`src/rtl/sram_arb_pkg.sv`:
```
// sram_arb_pkg: shared state/requester encodings and read latency for the SRAM access controller.
package sram_arb_pkg;
  typedef enum logic {IDLE, CLEAR} state_e;
  typedef enum logic {REQ_A, REQ_B} req_id_e;
  localparam int RD_LAT = 2;
endpackage

```
`src/rtl/sram_rr_arb2.sv`:
```
// sram_rr_arb2: two-way arbiter; round-robin with SRAM_ARB_RR_EN defined, fixed priority (A first) otherwise.
module sram_rr_arb2
  import sram_arb_pkg::*;
(
`ifdef SRAM_ARB_RR_EN
  input  logic clk,
  input  logic rst,
  input  logic xfer_a,
  input  logic xfer_b,
  input  logic b_valid,
`endif
  input  logic a_valid,
  output logic grant_a,
  output logic grant_b
);
`ifdef SRAM_ARB_RR_EN
  req_id_e prio_q, prio_d;
  always_comb prio_d = xfer_a ? REQ_B : xfer_b ? REQ_A : prio_q;
  always_ff @(posedge clk or posedge rst)
    if (rst) prio_q <= REQ_A;
    else prio_q <= prio_d;
  assign grant_a = ~b_valid | (prio_q == REQ_A);
  assign grant_b = ~a_valid | (prio_q == REQ_B);
`else
  assign grant_a = 1'b1;
  assign grant_b = ~a_valid;
`endif
endmodule

```
`src/rtl/sram_arb_ctrl.sv`:
```
// sram_arb_ctrl: arbitrates two requesters onto a single-port-per-direction SRAM, one op per cycle, with a zeroing sweep.
// Arbitration policy selected by SRAM_ARB_RR_EN (round-robin when defined, fixed A-first otherwise).
module sram_arb_ctrl
  import sram_arb_pkg::*;
#(
  parameter  int WIDTH  = 32,
  parameter  int DEPTH  = 1024,
  localparam int ADDR_W = $clog2(DEPTH)
) (
  input  logic              clk,
  input  logic              rst,
  input  logic              a_req_valid,
  output logic              a_req_ready,
  input  logic              a_req_we,
  input  logic [ADDR_W-1:0] a_req_addr,
  input  logic [WIDTH-1:0]  a_req_wdata,
  input  logic              b_req_valid,
  output logic              b_req_ready,
  input  logic              b_req_we,
  input  logic [ADDR_W-1:0] b_req_addr,
  input  logic [WIDTH-1:0]  b_req_wdata,
  output logic              a_rsp_valid,
  output logic [WIDTH-1:0]  a_rsp_rdata,
  output logic              b_rsp_valid,
  output logic [WIDTH-1:0]  b_rsp_rdata,
  input  logic              clr_start,
  output logic              clr_busy,
  output logic              clr_done,
  output logic              mem_wren,
  output logic              mem_rden,
  output logic [ADDR_W-1:0] mem_wr_addr,
  output logic [ADDR_W-1:0] mem_rd_addr,
  output logic [WIDTH-1:0]  mem_wr_data,
  input  logic [WIDTH-1:0]  mem_rd_data
);
  state_e state_q, state_d;
  logic [ADDR_W-1:0] cnt_q, cnt_d, wr_addr_q, wr_addr_d, rd_addr_q, rd_addr_d;
  logic [WIDTH-1:0] wr_data_q, wr_data_d;
  logic wren_q, wren_d, rden_q, rden_d, done_q, done_d;
  logic [RD_LAT-1:0] rv_q, rv_d, rid_q, rid_d;
  logic grant_a, grant_b, xfer_a, xfer_b, sel_we;
  logic [ADDR_W-1:0] sel_addr;

  sram_rr_arb2 u_arb (
`ifdef SRAM_ARB_RR_EN
    .clk     (clk),
    .rst     (rst),
    .xfer_a  (xfer_a),
    .xfer_b  (xfer_b),
    .b_valid (b_req_valid),
`endif
    .a_valid (a_req_valid),
    .grant_a (grant_a),
    .grant_b (grant_b)
  );

  assign a_req_ready = (state_q == IDLE) & ~clr_start & grant_a;
  assign b_req_ready = (state_q == IDLE) & ~clr_start & grant_b;
  assign xfer_a = a_req_valid & a_req_ready;
  assign xfer_b = b_req_valid & b_req_ready;
  assign sel_we = xfer_a ? a_req_we : b_req_we;
  assign sel_addr = xfer_a ? a_req_addr : b_req_addr;

  always_comb begin
    state_d   = state_q;
    cnt_d     = cnt_q;
    wren_d    = 1'b0;
    rden_d    = 1'b0;
    done_d    = 1'b0;
    wr_addr_d = wr_addr_q;
    rd_addr_d = rd_addr_q;
    wr_data_d = wr_data_q;
    if (state_q == CLEAR) begin
      wren_d    = 1'b1;
      wr_addr_d = cnt_q;
      wr_data_d = '0;
      cnt_d     = cnt_q + 1'b1;
      if (cnt_q == ADDR_W'(DEPTH - 1)) begin
        state_d = IDLE;
        cnt_d   = '0;
        done_d  = 1'b1;
      end
    end else if (clr_start) begin
      // address 0 is written on the start edge, so CLEAR continues from 1
      state_d   = CLEAR;
      wren_d    = 1'b1;
      wr_addr_d = '0;
      wr_data_d = '0;
      cnt_d     = ADDR_W'(1);
    end else if (xfer_a | xfer_b) begin
      wren_d    = sel_we;
      rden_d    = ~sel_we;
      wr_addr_d = sel_we ? sel_addr : wr_addr_q;
      rd_addr_d = sel_we ? rd_addr_q : sel_addr;
      wr_data_d = sel_we ? (xfer_a ? a_req_wdata : b_req_wdata) : wr_data_q;
    end
    rv_d  = {rv_q[RD_LAT-2:0], rden_d};
    rid_d = {rid_q[RD_LAT-2:0], xfer_b};
  end

  always_ff @(posedge clk or posedge rst)
    if (rst) begin
      state_q   <= IDLE;
      cnt_q     <= '0;
      wren_q    <= 1'b0;
      rden_q    <= 1'b0;
      done_q    <= 1'b0;
      wr_addr_q <= '0;
      rd_addr_q <= '0;
      wr_data_q <= '0;
      rv_q      <= '0;
      rid_q     <= '0;
    end else begin
      state_q   <= state_d;
      cnt_q     <= cnt_d;
      wren_q    <= wren_d;
      rden_q    <= rden_d;
      done_q    <= done_d;
      wr_addr_q <= wr_addr_d;
      rd_addr_q <= rd_addr_d;
      wr_data_q <= wr_data_d;
      rv_q      <= rv_d;
      rid_q     <= rid_d;
    end

  assign mem_wren    = wren_q;
  assign mem_rden    = rden_q;
  assign mem_wr_addr = wr_addr_q;
  assign mem_rd_addr = rd_addr_q;
  assign mem_wr_data = wr_data_q;
  assign clr_busy    = (state_q == CLEAR) | done_q;
  assign clr_done    = done_q;
  assign a_rsp_valid = rv_q[RD_LAT-1] & (rid_q[RD_LAT-1] == REQ_A);
  assign b_rsp_valid = rv_q[RD_LAT-1] & (rid_q[RD_LAT-1] == REQ_B);
  assign a_rsp_rdata = a_rsp_valid ? mem_rd_data : '0;
  assign b_rsp_rdata = b_rsp_valid ? mem_rd_data : '0;
endmodule

```
`config.mk`:
```
export PLATFORM = asap7
export DESIGN_NAME = sram_arb_ctrl
export DESIGN_NICKNAME = d
export VERILOG_FILES = /design/src/rtl/sram_arb_pkg.sv /design/src/rtl/sram_rr_arb2.sv /design/src/rtl/sram_arb_ctrl.sv
export SDC_FILE = /design/constraint.sdc
export NUM_CORES = 1
export LEC_CHECK = 0
export BUFFER_PORTS_ARGS = -buffer_cell BUFx2_ASAP7_75t_R
export CAP_MARGIN = 30
export CORE_AREA = 2 2 14.1 14.3
export CORNER = BC
export DETAILED_ROUTE_END_ITERATION = 12
export DIE_AREA = 0 0 16.1 16.3
export GPL_ROUTABILITY_DRIVEN = 0
export PLACE_DENSITY = 0.77
export SYNTH_ARGS = -nofsm -noshare
export SYNTH_HDL_FRONTEND = slang
export SYNTH_HIERARCHICAL = 1
export SYNTH_MINIMUM_KEEP_SIZE = 0
export SYNTH_SLANG_ARGS = --single-unit
```
`constraint.sdc`:
```
# times in ps, capacitances in fF
create_clock -name clk -period 220 [get_ports clk]
set_input_delay 11 -clock clk [delete_from_list [all_inputs] [get_ports clk]]
set_output_delay 11 -clock clk [all_outputs]
set_load 0.5 [all_outputs]
```
Word-level counts from Yosys, hierarchy flattened

Index checks and enable logic that the tools add are counted.

Flip-flop bits (word level): 70
Output and inout bits: 124
Logic and storage cells: 57

Add/subtract/negate cells: 1
Equality and inequality tests: 1
Mux-type cells: 27
Bitwise gates (word level): 13
Reductions and logical operators: 5

Operators by type and width:

| operator              | number |
|---|---|
| $mux 32               | 7 |
| $mux 10               | 8 |
| $mux 1                | 12 |
| $add 10x1->10 const B | 1 |
| $eq 10x10->1 const B  | 1 |
| $and 1x1->1           | 6 |
| $reduce_bool 3->1     | 2 |
| $not 1->1             | 5 |
| $reduce_and 4->1      | 1 |
| $or 1x1->1            | 2 |
| $reduce_and 2->1      | 1 |
| $reduce_bool 2->1     | 1 |

Depth between registers and ports, before layout

Gate-level depths: netlist of run 1.

Depth after elaboration: 8
Depth in mapped cells: 7
Mapped depth without buffers: 5

Cells and area by module

Netlist of run 1, hierarchy kept.

Modules (own cells, without submodules):

| module        | times used | cells each | area an instance (um2) | seq. area each (um2) |
|---|---|---|---|---|
| sram_arb_ctrl | 1          | 515        | 64.254                 | 26.157 |
| sram_rr_arb2  | 1          | 3          | 0.190                  | 0.000 |

Worst setup path after synthesis of run 1

Ideal clock, no wire load.

Path kind: register to register
From: register cnt_q[0]
To: register cnt_q[9]
Library setup time: 5.3 ps
Data arrival time: 159.0 ps
Data required time: 214.7 ps
Slack: 55.7 ps
Cell stages (with the launch flop): 7
Clock period less this slack: 164.3 ps
Path through: DFFASRHQNx1 BUFx6f OR3x1 BUFx3 OR4x1 AND3x1 AO21x2

Word-level cells in the longest chain between the ends: 3
Elaborated cells on any way between the ends: 4

Ends and longest elaborated chain:

| item                                          | RTL line                                 | source |
|---|---|---|
| from (decl)                                   | sram_arb_ctrl.sv:37                      | `logic [ADDR_W-1:0] cnt_q, cnt_d, wr_addr_q, wr_addr_d, rd_addr_q, rd_addr_d;` |
| from (signal assigned)                        | sram_arb_ctrl.sv:115                     | `cnt_q <= cnt_d;` |
| $add 10x1->10 or $eq 10x10->1 (tied branches) | sram_arb_ctrl.sv:77, sram_arb_ctrl.sv:78 |  |
| $mux 10 *                                     | sram_arb_ctrl.sv:78                      | `if (cnt_q == ADDR_W'(DEPTH - 1)) begin` |
| $mux 10 *                                     | sram_arb_ctrl.sv:73                      | `if (state_q == CLEAR) begin` |

Every way passes the cells marked *; elsewhere a longest branch is shown, timed or not.
A chain may end at the register's enable or synchronous reset.

Worst setup path in the final report of run 1

From: register state_q
To: register rd_addr_q[6], in the netlist mem_rd_addr[6]

Word-level cells in the longest chain between the ends: 6
Elaborated cells on any way between the ends: 10

Ends and longest elaborated chain:

| item                                    | RTL line                                 | source |
|---|---|---|
| from (decl)                             | sram_arb_ctrl.sv:36                      | `state_e state_q, state_d;` |
| from (signal assigned)                  | sram_arb_ctrl.sv:114                     | `state_q <= state_d;` |
| $not 1->1 (no source line) *            | n/a                                      |  |
| $and 1x1->1                             | sram_arb_ctrl.sv:57, sram_arb_ctrl.sv:58 |  |
| $and 1x1->1, on equally long branches   | sram_arb_ctrl.sv:58, sram_arb_ctrl.sv:59 |  |
| $and 1x1->1 or $mux 1 (tied branches)   | sram_arb_ctrl.sv:60, sram_arb_ctrl.sv:61 |  |
| $or 1x1->1 or $not 1->1 (tied branches) | n/a                                      |  |
| $reduce_and 4->1 (no source line)       | n/a                                      |  |
| to (signal assigned)                    | sram_arb_ctrl.sv:120                     | `rd_addr_q <= rd_addr_d;` |
| to (decl)                               | sram_arb_ctrl.sv:37                      |  |

Marked as above.

==> results of run 1 <==
[kinds of logic after synthesis]
| family | synth area share, % |
|---|---|
| xor+xnor | 0.249 |
| compound gates | 20.5 |
| other cells | 0.136 |
| flops | 40.6 |
| simple gates | 27.3 |
| buf+inv | 11.2 |
[Yosys cell counts, drive strengths merged]
master,number
AND3,113
AO21,82
INV,73
DFFASRHQN,69
BUF,48
AND2,37
OA21,21
OR3,13
AND4,10
AO221,10
AO22,9
NOR2,8
NAND2,7
OAI21,3
OR4,3
AO32,2
OA211,2
OR5,2
TIEHI,2
AOI21,1
NOR3,1
OR2,1
XNOR2,1
[how the worst max path moves through the flow]
| stage | depth (start not counted) | end | slack [ps] |
|---|---|---|---|
| finish | 4 | mem_rd_addr[6] | 14 |
| CTS | 4 | mem_rd_addr[3] | 19 |
| detailed placement | 4 | mem_rd_addr[4] | 21 |
| floorplan | 6 | cnt_q[9] | 56 |
| global route | 4 | mem_rd_addr[3] | 9 |
| global placement | 4 | mem_rd_addr[2] | 24 |
[placed cells by master (no fill, tap or decap), types with 3 or more instances in the layout]
cell | Yosys | layout
AND2x2 | 36 | 36
AND3x1 | 113 | 113
AND4x1 | 10 | 10
AO21x1 | 61 | 61
AO21x2 | 21 | 21
AO221x1 | 10 | 10
AO22x1 | 9 | 9
BUFx2 | 35 | 290
BUFx3 | 7 | 13
BUFx4 | 0 | 9
DFFASRHQNx1 | 69 | 69
INVx1 | 72 | 71
NAND2x1 | 6 | 6
NOR2x1 | 6 | 5
NOR2x2 | 2 | 3
OA21x2 | 21 | 21
OAI21x1 | 3 | 3
OR3x1 | 13 | 13
OR4x1 | 3 | 3
TIEHIx1 | 2 | 70
[layout make-up]
cell class                 count  area (um^2)  share of cell area [%]
multi-input combinational    326         31.0                    34.3
sequential                    69         26.2                    28.9
timing repair buffer         304         22.5                    24.9
inverter                      73         3.24                    3.58
tie                           70         3.06                    3.39
tap                           88         2.57                    2.84
clock buffer                  14         1.81                    2.00
[report_power, final]
group	internal, mW	total, mW	switching [mW]
logic	0.0837	0.169	0.0856
registers	0.286	0.287	0.000992
clock network	0.205	0.360	0.156
total	0.574	0.817	0.242
[sequential cells by signal, summed over array words and instances, names as in the netlist]
register	count
mem_wr_data	32
rv_q	2
mem_rd_addr	10
cnt_q	10
clr_done	1
rid_q	2
state_q	1
mem_wr_addr	10
mem_wren	1
[layer usage]
layer	share of wire, %	vias to the layer above
M7	0	-
M6	0	0
M3	47	632
M1	-	2356
M2	32	3243
M5	7.9	0
M4	13	161
[worst min-delay path, cell delays in order]
cell,delay (ps)
BUFx2,11
AO21x1,14
AND3x1,12
AO21x2,14
[repair_timing]
action | in CTS | in global routing
gates resized for setup | 1 | 0
setup endpoints to repair | 9 | 0
hold buffers | 33 | 10
endpoints found under the hold margin | 97 | 10
==> impl_metrics.json, run 1 <==
{
  "status": "complete, no violations",
  "ios": 247,
  "fin_hold_ws_ps": 1.87,
  "period_minus_slack_ps": 206,
  "crit_type": "flop to flop",
  "reg2reg_from": "state_q",
  "slowest_stage": "DFFASRHQNx1",
  "die_h_um": 16.3,
  "relSlewSlack_pct": 61.0,
  "diodes": 0,
  "start_util_pct": 45.0,
  "yosysWarnings": 33,
  "p_per_area_nw_per_um2": 9040,
  "dr.pass1.iters": 4,
  "r2r_cells": 4,
  "worst_setup_path_end_kind": "flop",
  "crit_path_max_fanout": 11,
  "ys_types": 31,
  "grt_overflow": 0,
  "cts_tree": "built",
  "drv_slew": 0,
  "grt_busiest_layer": "M2",
  "cap_viol_max_count": 0,
  "setup_viol": 0,
  "drt-initial-drc-count": 286,
  "ant_nets": 0,
  "cts_buffers": 9,
  "netlist_instances": 518,
  "min_path_cells": 4,
  "wl_per_cell_um": 2.25,
  "grt_first_pass_wirelength_um": 3160,
  "dp_hpwl_um": 1670,
  "portBuffers": 246,
  "final_area_um2": 90.4,
  "leakage_nw": 52.2,
  "required_ps": 253,
  "critical_path_buf_inv_count": 1,
  "r2r_setup_slack_ps": 14,
  "htreeDepth": 3,
  "crit_start": "state_q",
  "grt_pass1_vias": 5807,
  "drc": 0,
  "drive_above_1_share_pct": 47.5,
  "clock_path_buffers": 2,
  "grt_usage_pct": 9.38,
  "hold_viol": 0,
  "use_m3_pct": 18.9,
  "crit_chain": "INVx1 -> OR4x1 -> NAND2x1 -> OA21x2",
  "grtUsagem2_pct": 19.1,
  "hold_start": "b_req_wdata[29]",
  "clkSinkCount": 69,
  "tightestPinTransition_ps": 125,
  "fin_cells": 944,
  "syn2layout_area_growth_pct": 40.2,
  "ys_seq_elements": 69,
  "grt.m4_usage_pct": 3.79,
  "tns_ps": 0,
  "place_inst": 887,
  "place_ws_ps": 20.9,
  "rows": 44,
  "max_stage_delay_ps": 55,
  "wl_m3_um": 993,
  "fin_ws_ps": 13.7,
  "ys_seq_area_share_pct": 40.6,
  "m4_length_um": 278,
  "clkTransAtPathRegs_ps": 17,
  "place_area_um2": 85.4,
  "m2_length_um": 685,
  "skew_ps": 2.55,
  "synth_area_leaders": "DFFASRHQNx1 41%, AND3x1 15%, AO21x1 8.3%",
  "fp.dieW_um": 16.1,
  "fin_nets": 976,
  "avgViaCountPerCell": 6.77,
  "grt_setup_unrepaired": "no",
  "synthesis.area_um2": 64.4,
  "final.period_utilization_pct": 93.8,
  "cts_setup_buffers": 0,
  "ir_worst_vdd_uv": 2800,
  "fin_util_pct": 63.2,
  "yosysTopAreaCell": "DFFASRHQNx1",
  "coreArea_um2": 143,
  "crit_family": "simple AND/OR/NAND/NOR gates",
  "cp-start-kind": "flop",
  "clk_latency_ps": 46,
  "holdCritPathClass": "input port to flop",
  "fmax_mhz": 4850,
  "grt_max_degree": 70,
  "die_area_um2": 262,
  "cp.arrival_ps": 239,
  "vias": 6392,
  "synth_top_area_share_pct": 40.6,
  "root_buffer": "BUFx4",
  "syn_area_per_cell_um2": 0.124,
  "min_to": "mem_wr_data[29]",
  "drt-total-wl_um": 2130,
  "total_power_uw": 817,
  "rr_endpoint": "mem_rd_addr[6]",
  "fillers": 793
}
Note: power is estimated with default switching activity, not from simulation.
==> run 2, diff against run 1 <==
--- a/config.mk
+++ b/config.mk
@@ -13,6 +13,7 @@
 export DIE_AREA = 0 0 16.1 16.3
 export GPL_ROUTABILITY_DRIVEN = 0
 export PLACE_DENSITY = 0.77
+export RECOVER_POWER = 25
 export SYNTH_ARGS = -nofsm -noshare
 export SYNTH_HDL_FRONTEND = slang
 export SYNTH_HIERARCHICAL = 1
==> run 2 against run 1 <==
Effect of this change: wire length stayed put; clock skew unchanged; clock power is essentially flat; register-to-register slack hardly changed; via count unchanged; sequential share of layout area about the same; flip-flop and latch count is the same; die area unchanged; critical path depth stayed put; first-iteration DRC count unchanged; global-route usage is the same; highest routed layer unchanged.
==> impl_metrics.json, run 2 (synthesis results as in run 1) <==
{
  "ir_worst_vdd_uv": 2800,
  "period_minus_slack_ps": 206,
  "relSlewSlack_pct": 25.7,
  "fin_nets": 976,
  "tightestPinTransition_ps": 238,
  "vias": 6392,
  "reg2reg_from": "state_q",
  "cts_setup_buffers": 0,
  "setup_viol": 0,
  "endpoint": "mem_rd_addr[6]",
  "fin_util_pct": 63.1,
  "syn2layout_area_growth_pct": 40.1,
  "final.period_utilization_pct": 93.8,
  "clkTransAtPathRegs_ps": 17,
  "slowest_stage": "DFFASRHQNx1",
  "dp_hpwl_um": 1670,
  "cts_tree": "built",
  "fin_cells": 944,
  "wl_m3_um": 993,
  "multiInputGateArea_um2": 31.0,
  "grt_pass1_vias": 5807,
  "final_cell_mix": "291 x BUFx2, 113 x AND3x1, 71 x INVx1, 70 x TIEHIx1, 69 x DFFASRHQNx1",
  "total_power_uw": 816,
  "clock_path_buffers": 2,
  "layout_commonest_cell": "BUFx2",
  "grt_overflow": 0,
  "rr_endpoint": "mem_rd_addr[6]",
  "skew_ps": 2.55,
  "grt_setup_unrepaired": "no",
  "holdCritPathClass": "input port to flop",
  "coreArea_um2": 143,
  "place_inst": 887,
  "tns_ps": 0,
  "crit_type": "flop to flop",
  "regArea_um2": 26.2,
  "clk_latency_ps": 46,
  "htreeDepth": 3,
  "crit_path_max_fanout": 11,
  "drt-total-wl_um": 2130,
  "cts_buffers": 9,
  "place_area_um2": 85.4,
  "avgViaCountPerCell": 6.77,
  "clkSinkCount": 69,
  "grt_first_pass_wirelength_um": 3160,
  "drive_above_1_share_pct": 47.5,
  "fin_hold_ws_ps": 1.87,
  "place_ws_ps": 20.9,
  "status": "complete, no violations",
  "r2r_setup_slack_ps": 14,
  "start_util_pct": 45.0,
  "r2r_cells": 4,
  "m4_length_um": 278,
  "portBuffers": 246,
  "largest_reg_flops": 32,
  "cp.arrival_ps": 239,
  "ios": 247,
  "root_buffer": "BUFx4",
  "rows": 44,
  "crit_chain": "INVx1 -> OR4x1 -> NAND2x1 -> OA21x2",
  "fmax_mhz": 4850,
  "drc": 0,
  "dr.pass1.iters": 4,
  "min_path_cells": 4,
  "cap_viol_max_count": 0,
  "fillers": 794,
  "grt_max_degree": 70,
  "fin_ws_ps": 13.7,
  "crit_start": "state_q",
  "drv_slew": 0,
  "die_area_um2": 262,
  "max_stage_delay_ps": 55,
  "cp-start-kind": "flop",
  "p_per_area_nw_per_um2": 9040,
  "final_area_um2": 90.3,
  "diodes": 0,
  "leakage_nw": 52.1,
  "drt-initial-drc-count": 286,
  "grt_usage_pct": 9.38,
  "wl_per_cell_um": 2.25,
  "worst_setup_path_end_kind": "flop",
  "required_ps": 253,
  "die_h_um": 16.3,
  "hold_viol": 0,
  "ant_nets": 0,
  "fp.dieW_um": 16.1,
  "m2_length_um": 685
}
[run 2: cell types whose count changed in the layout (fill, tap and decap cells not counted)]
cell | before | now
BUFx6f | 2 | 1
BUFx2 | 290 | 291
[run 2: critical path, delay by kind of cell, from the launching register on]
family | cells | cell delay (ps)
buf+inv | 1 | 19
simple gates | 2 | 92
flops | 1 | 55
compound gates | 1 | 25
[run 2: metal layers]
metal  GRT usage, %  up-vias  share of wire (%)
M5             4.13        0                7.9
M1                -     2356                  -
M3             18.9      632                 47
M2             19.1     3243                 32
M4             3.79      161                 13
M7                0        -                  0
M6                0        0                  0
[run 2: repair_timing]
action | 4_1_cts | 5_1_grt
hold buffers | 33 | 10
resized for setup | 1 | 0
endpoints found under the setup margin | 9 | 0
endpoints found under the hold margin | 97 | 10
[run 2: final cells by class]
class	count	area share [%]
sequential	69	29.0
clock buffer	14	2.00
multi-input combinational	326	34.4
tap	88	2.84
inverter	73	3.59
tie	70	3.39
timing repair buffer	304	24.8
[run 2: how the worst min path moves through the flow]
stage	from	end	slack, ps
3_3_place_gp	b_req_valid	rid_q[0]	31
5_1_grt	b_req_wdata[3]	mem_wr_data[3]	0.03
2_1_floorplan	b_req_valid	rid_q[0]	13
3_5_place_dp	b_req_valid	rid_q[0]	31
4_1_cts	b_req_wdata[16]	mem_wr_data[16]	0.001
6_report	b_req_wdata[29]	mem_wr_data[29]	2
[run 2: report_power, final]
group | internal (mW) | switching [mW] | total, mW
registers | 0.286 | 0.000992 | 0.287
logic | 0.0831 | 0.0855 | 0.169
clock network | 0.205 | 0.156 | 0.360
total | 0.574 | 0.242 | 0.816
==> run 3, diff against run 2 <==
--- a/config.mk
+++ b/config.mk
@@ -5,14 +5,16 @@
 export SDC_FILE = /design/constraint.sdc
 export NUM_CORES = 1
 export LEC_CHECK = 0
+export ABC_AREA = 1
 export BUFFER_PORTS_ARGS = -buffer_cell BUFx2_ASAP7_75t_R
 export CAP_MARGIN = 30
-export CORE_AREA = 2 2 14.1 14.3
+export CORE_AREA = 2 2 15 15.2
 export CORNER = BC
+export CTS_CLUSTER_DIAMETER = 10
 export DETAILED_ROUTE_END_ITERATION = 12
-export DIE_AREA = 0 0 16.1 16.3
+export DIE_AREA = 0 0 17 17.2
 export GPL_ROUTABILITY_DRIVEN = 0
-export PLACE_DENSITY = 0.77
+export PLACE_DENSITY = 0.75
 export RECOVER_POWER = 25
 export SYNTH_ARGS = -nofsm -noshare
 export SYNTH_HDL_FRONTEND = slang
==> constraint.sdc (replaced) <==
# times in ps, capacitances in fF
create_clock -name clk -period 220 [get_ports clk]
set_input_delay 44 -clock clk [delete_from_list [all_inputs] [get_ports clk]]
set_output_delay 44 -clock clk [all_outputs]
set_load 0.5 [all_outputs]
==> run 3 against run 2 <==
Effect of this change: hold slack better by 7.0 ps; synthesized cell count grew 18%; worst setup slack worse by 7.0 ps; core utilization fell by 2.4 points; clock-buffer cell count down 3; via count down 1.9%; critical endpoint is now b_rsp_rdata[14]; first-iteration DRC count decreased by 63%; sequential share of layout area shrank 3.2 points; synthesized area up 16%; critical path depth stayed put.
==> impl_metrics.json, run 3 <==
{
  "worst_setup_path_end_kind": "output pin",
  "pwr-share-comb_pct": 36.8,
  "rr_endpoint": "mem_wr_data[3]",
  "fp.dieW_um": 17,
  "async_reset_ff_share_pct": 100,
  "clk_latency_ps": 47,
  "wl_m3_um": 953,
  "syn_area_per_cell_um2": 0.122,
  "fillers": 947,
  "m2_length_um": 748,
  "ys_types": 21,
  "vias": 6272,
  "portBuffers": 246,
  "highest_layer": "M5",
  "required_ps": 176,
  "yosysTopAreaCell": "DFFASRHQNx1",
  "grt_overflow": 0,
  "setup_viol": 0,
  "grt_pass1_vias": 5726,
  "period_minus_slack_ps": 213,
  "start_util_pct": 44.6,
  "leakage_nw": 63.7,
  "crit_type": "flop to output pin",
  "largest_reg_flops": 32,
  "r2r_cells": 9,
  "root_buffer": "BUFx4",
  "layout_commonest_cell": "BUFx2",
  "crit_family": "flip-flops",
  "cts_tree": "built",
  "grt_first_pass_wirelength_um": 3190,
  "slowest_stage": "DFFASRHQNx1",
  "die_h_um": 17.2,
  "p_int_uw": 861,
  "crit_chain": "NOR2x1 -> BUFx6f -> AND2x2 -> BUFx2",
  "diodes": 0,
  "die_area_um2": 292,
  "power_frac_seq_pct": 38.3,
  "critical_path_buf_inv_count": 2,
  "synthesis.area_um2": 74.6,
  "avgViaCountPerCell": 6.09,
  "tns_ps": 0,
  "reg2reg_from": "state_q",
  "dr.pass1.iters": 4,
  "coreArea_um2": 167,
  "final.period_utilization_pct": 97.0,
  "syn2layout_area_growth_pct": 36.0,
  "place_inst": 999,
  "dp_hpwl_um": 1740,
  "yosysWarnings": 33,
  "cp.arrival_ps": 169,
  "clock_path_buffers": 2,
  "p_per_area_nw_per_um2": 13600,
  "crit_cells": 4,
  "synth_commonest_cells": "89 x INVx1, 89 x NOR2x1, 80 x NAND2x1, 79 x AOI21x1, 69 x DFFASRHQNx1",
  "fin_cells": 1030,
  "grt_usage_pct": 8.57,
  "pwr-share-clk_pct": 24.9,
  "fin_ws_ps": 6.69,
  "status": "complete, no violations",
  "cap_viol_max_count": 0,
  "netlist_instances": 611,
  "ir_worst_vdd_uv": 5730,
  "crit_start": "rid_q[1]",
  "synthFlopType": "DFFASRHQNx1",
  "fin_util_pct": 60.7,
  "final_cell_mix": "247 x BUFx2, 89 x INVx1, 89 x NOR2x1, 79 x AOI21x1, 79 x NAND2x1",
  "place_ws_ps": -0.343,
  "max_stage_delay_ps": 48,
  "synth_area_leaders": "DFFASRHQNx1 35%, AOI21x1 12%, OAI21x1 10%",
  "cts_buffers": 9,
  "sw_frac_of_total_pct": 37.8,
  "holdCritPathClass": "input port to async pin",
  "clkSinkCount": 69,
  "ys_seq_elements": 69,
  "m4_length_um": 286,
  "fmax_mhz": 4690,
  "rows": 48,
  "fin_nets": 1052,
  "clkTransAtPathRegs_ps": 18,
  "power_switching_uw": 522,
  "r2r_setup_slack_ps": 9,
  "wl_per_cell_um": 2.08,
  "ys_seq_area_share_pct": 35.0,
  "drive_above_1_share_pct": 37.7,
  "relSlewSlack_pct": 27.2,
  "drv_slew": 0,
  "drt-total-wl_um": 2140,
  "synth_top_area_share_pct": 35.0,
  "drt-initial-drc-count": 107,
  "grt_max_degree": 67,
  "drc": 0,
  "ios": 247,
  "htreeDepth": 3,
  "grt_setup_unrepaired": "yes",
  "tightestPinTransition_ps": 233,
  "cp-start-kind": "flop",
  "hold_buffers": 0,
  "hold_viol": 0,
  "ant_nets": 0,
  "skew_ps": 2.81,
  "crit_path_max_fanout": 33
}
[run 3: area by class of cell]
cell class	count	area (um^2)	share of cell area, %
Clock buffer	11	1.33	1.31
Multi-Input combinational cell	404	40.6	40.0
Timing Repair Buffer	283	23.0	22.6
Clock inverter	5	0.394	0.388
Tie cell	70	3.06	3.02
Inverter	92	4.14	4.08
Sequential cell	69	26.2	25.8
Tap cell	96	2.80	2.76
[run 3: cell families (layout without fill, tap and decap cells)]
| logic type | after synthesis | in the layout | share of synthesized area (%) |
|---|---|---|---|
| compound gates | 151 | 151 | 23.5 |
| buf+inv | 136 | 391 | 10.5 |
| flops | 69 | 69 | 35.0 |
| other cells | 2 | 70 | 0.117 |
| simple gates | 253 | 253 | 30.9 |
[run 3: worst register-to-register path: stages, from the launching register on]
cell and delay, ps:
DFFASRHQNx1 52, INVx3 11, NOR2x2 14, BUFx6f 18
NAND3x2 14, NOR2x1 12, OAI21x1 20, BUFx10 29
AOI21x1 19, NOR2x1 9
[run 3: layer usage]
| metal | global-route usage (%) | vias to the layer above |
|---|---|---|
| M7 | 0 | - |
| M6 | 0 | 0 |
| M5 | 4.48 | 0 |
| M4 | 3.96 | 121 |
| M3 | 15.7 | 415 |
| M2 | 18.2 | 3278 |
| M1 | - | 2458 |
[run 3: how the worst max path moves through the flow]
stage                           end  slack (ps)
floorplan            mem_wr_data[0]          20
global placement    mem_wr_data[10]           4
detailed placement  mem_wr_data[10]        -0.3
CTS                     b_req_ready          -3
global route         mem_rd_addr[2]        -0.5
finish              b_rsp_rdata[14]           7
[run 3: through the flow]
step / instance area [um^2] / hold WS (ps) / power, mW
after global routing: 102 / 9.04 / 1.44
after CTS: 100 / 0.328 / 1.39
final: 102 / 8.86 / 1.38
after global placement: 97.8 / 31.3 / 1.04
after detailed placement: 97.8 / 31.6 / 1.05
after floorplan: 77.6 / 30.8 / 0.888
[run 3: power groups by stage]
stage          sequential (mW)  combinational, mW  clock [mW]
6_report                 0.530              0.509       0.344
5_1_grt                  0.534              0.538       0.363
4_1_cts                  0.530              0.510       0.349
3_5_place_dp             0.540              0.508           0
3_3_place_gp             0.539              0.505           0
2_1_floorplan            0.535              0.354           0
[run 3: timing repair]
action	CTS	global route
setup endpoints to repair	58	116
gates resized for setup	3	8
pin swaps	1	2
setup buffers	1	12
gates cloned	1	1
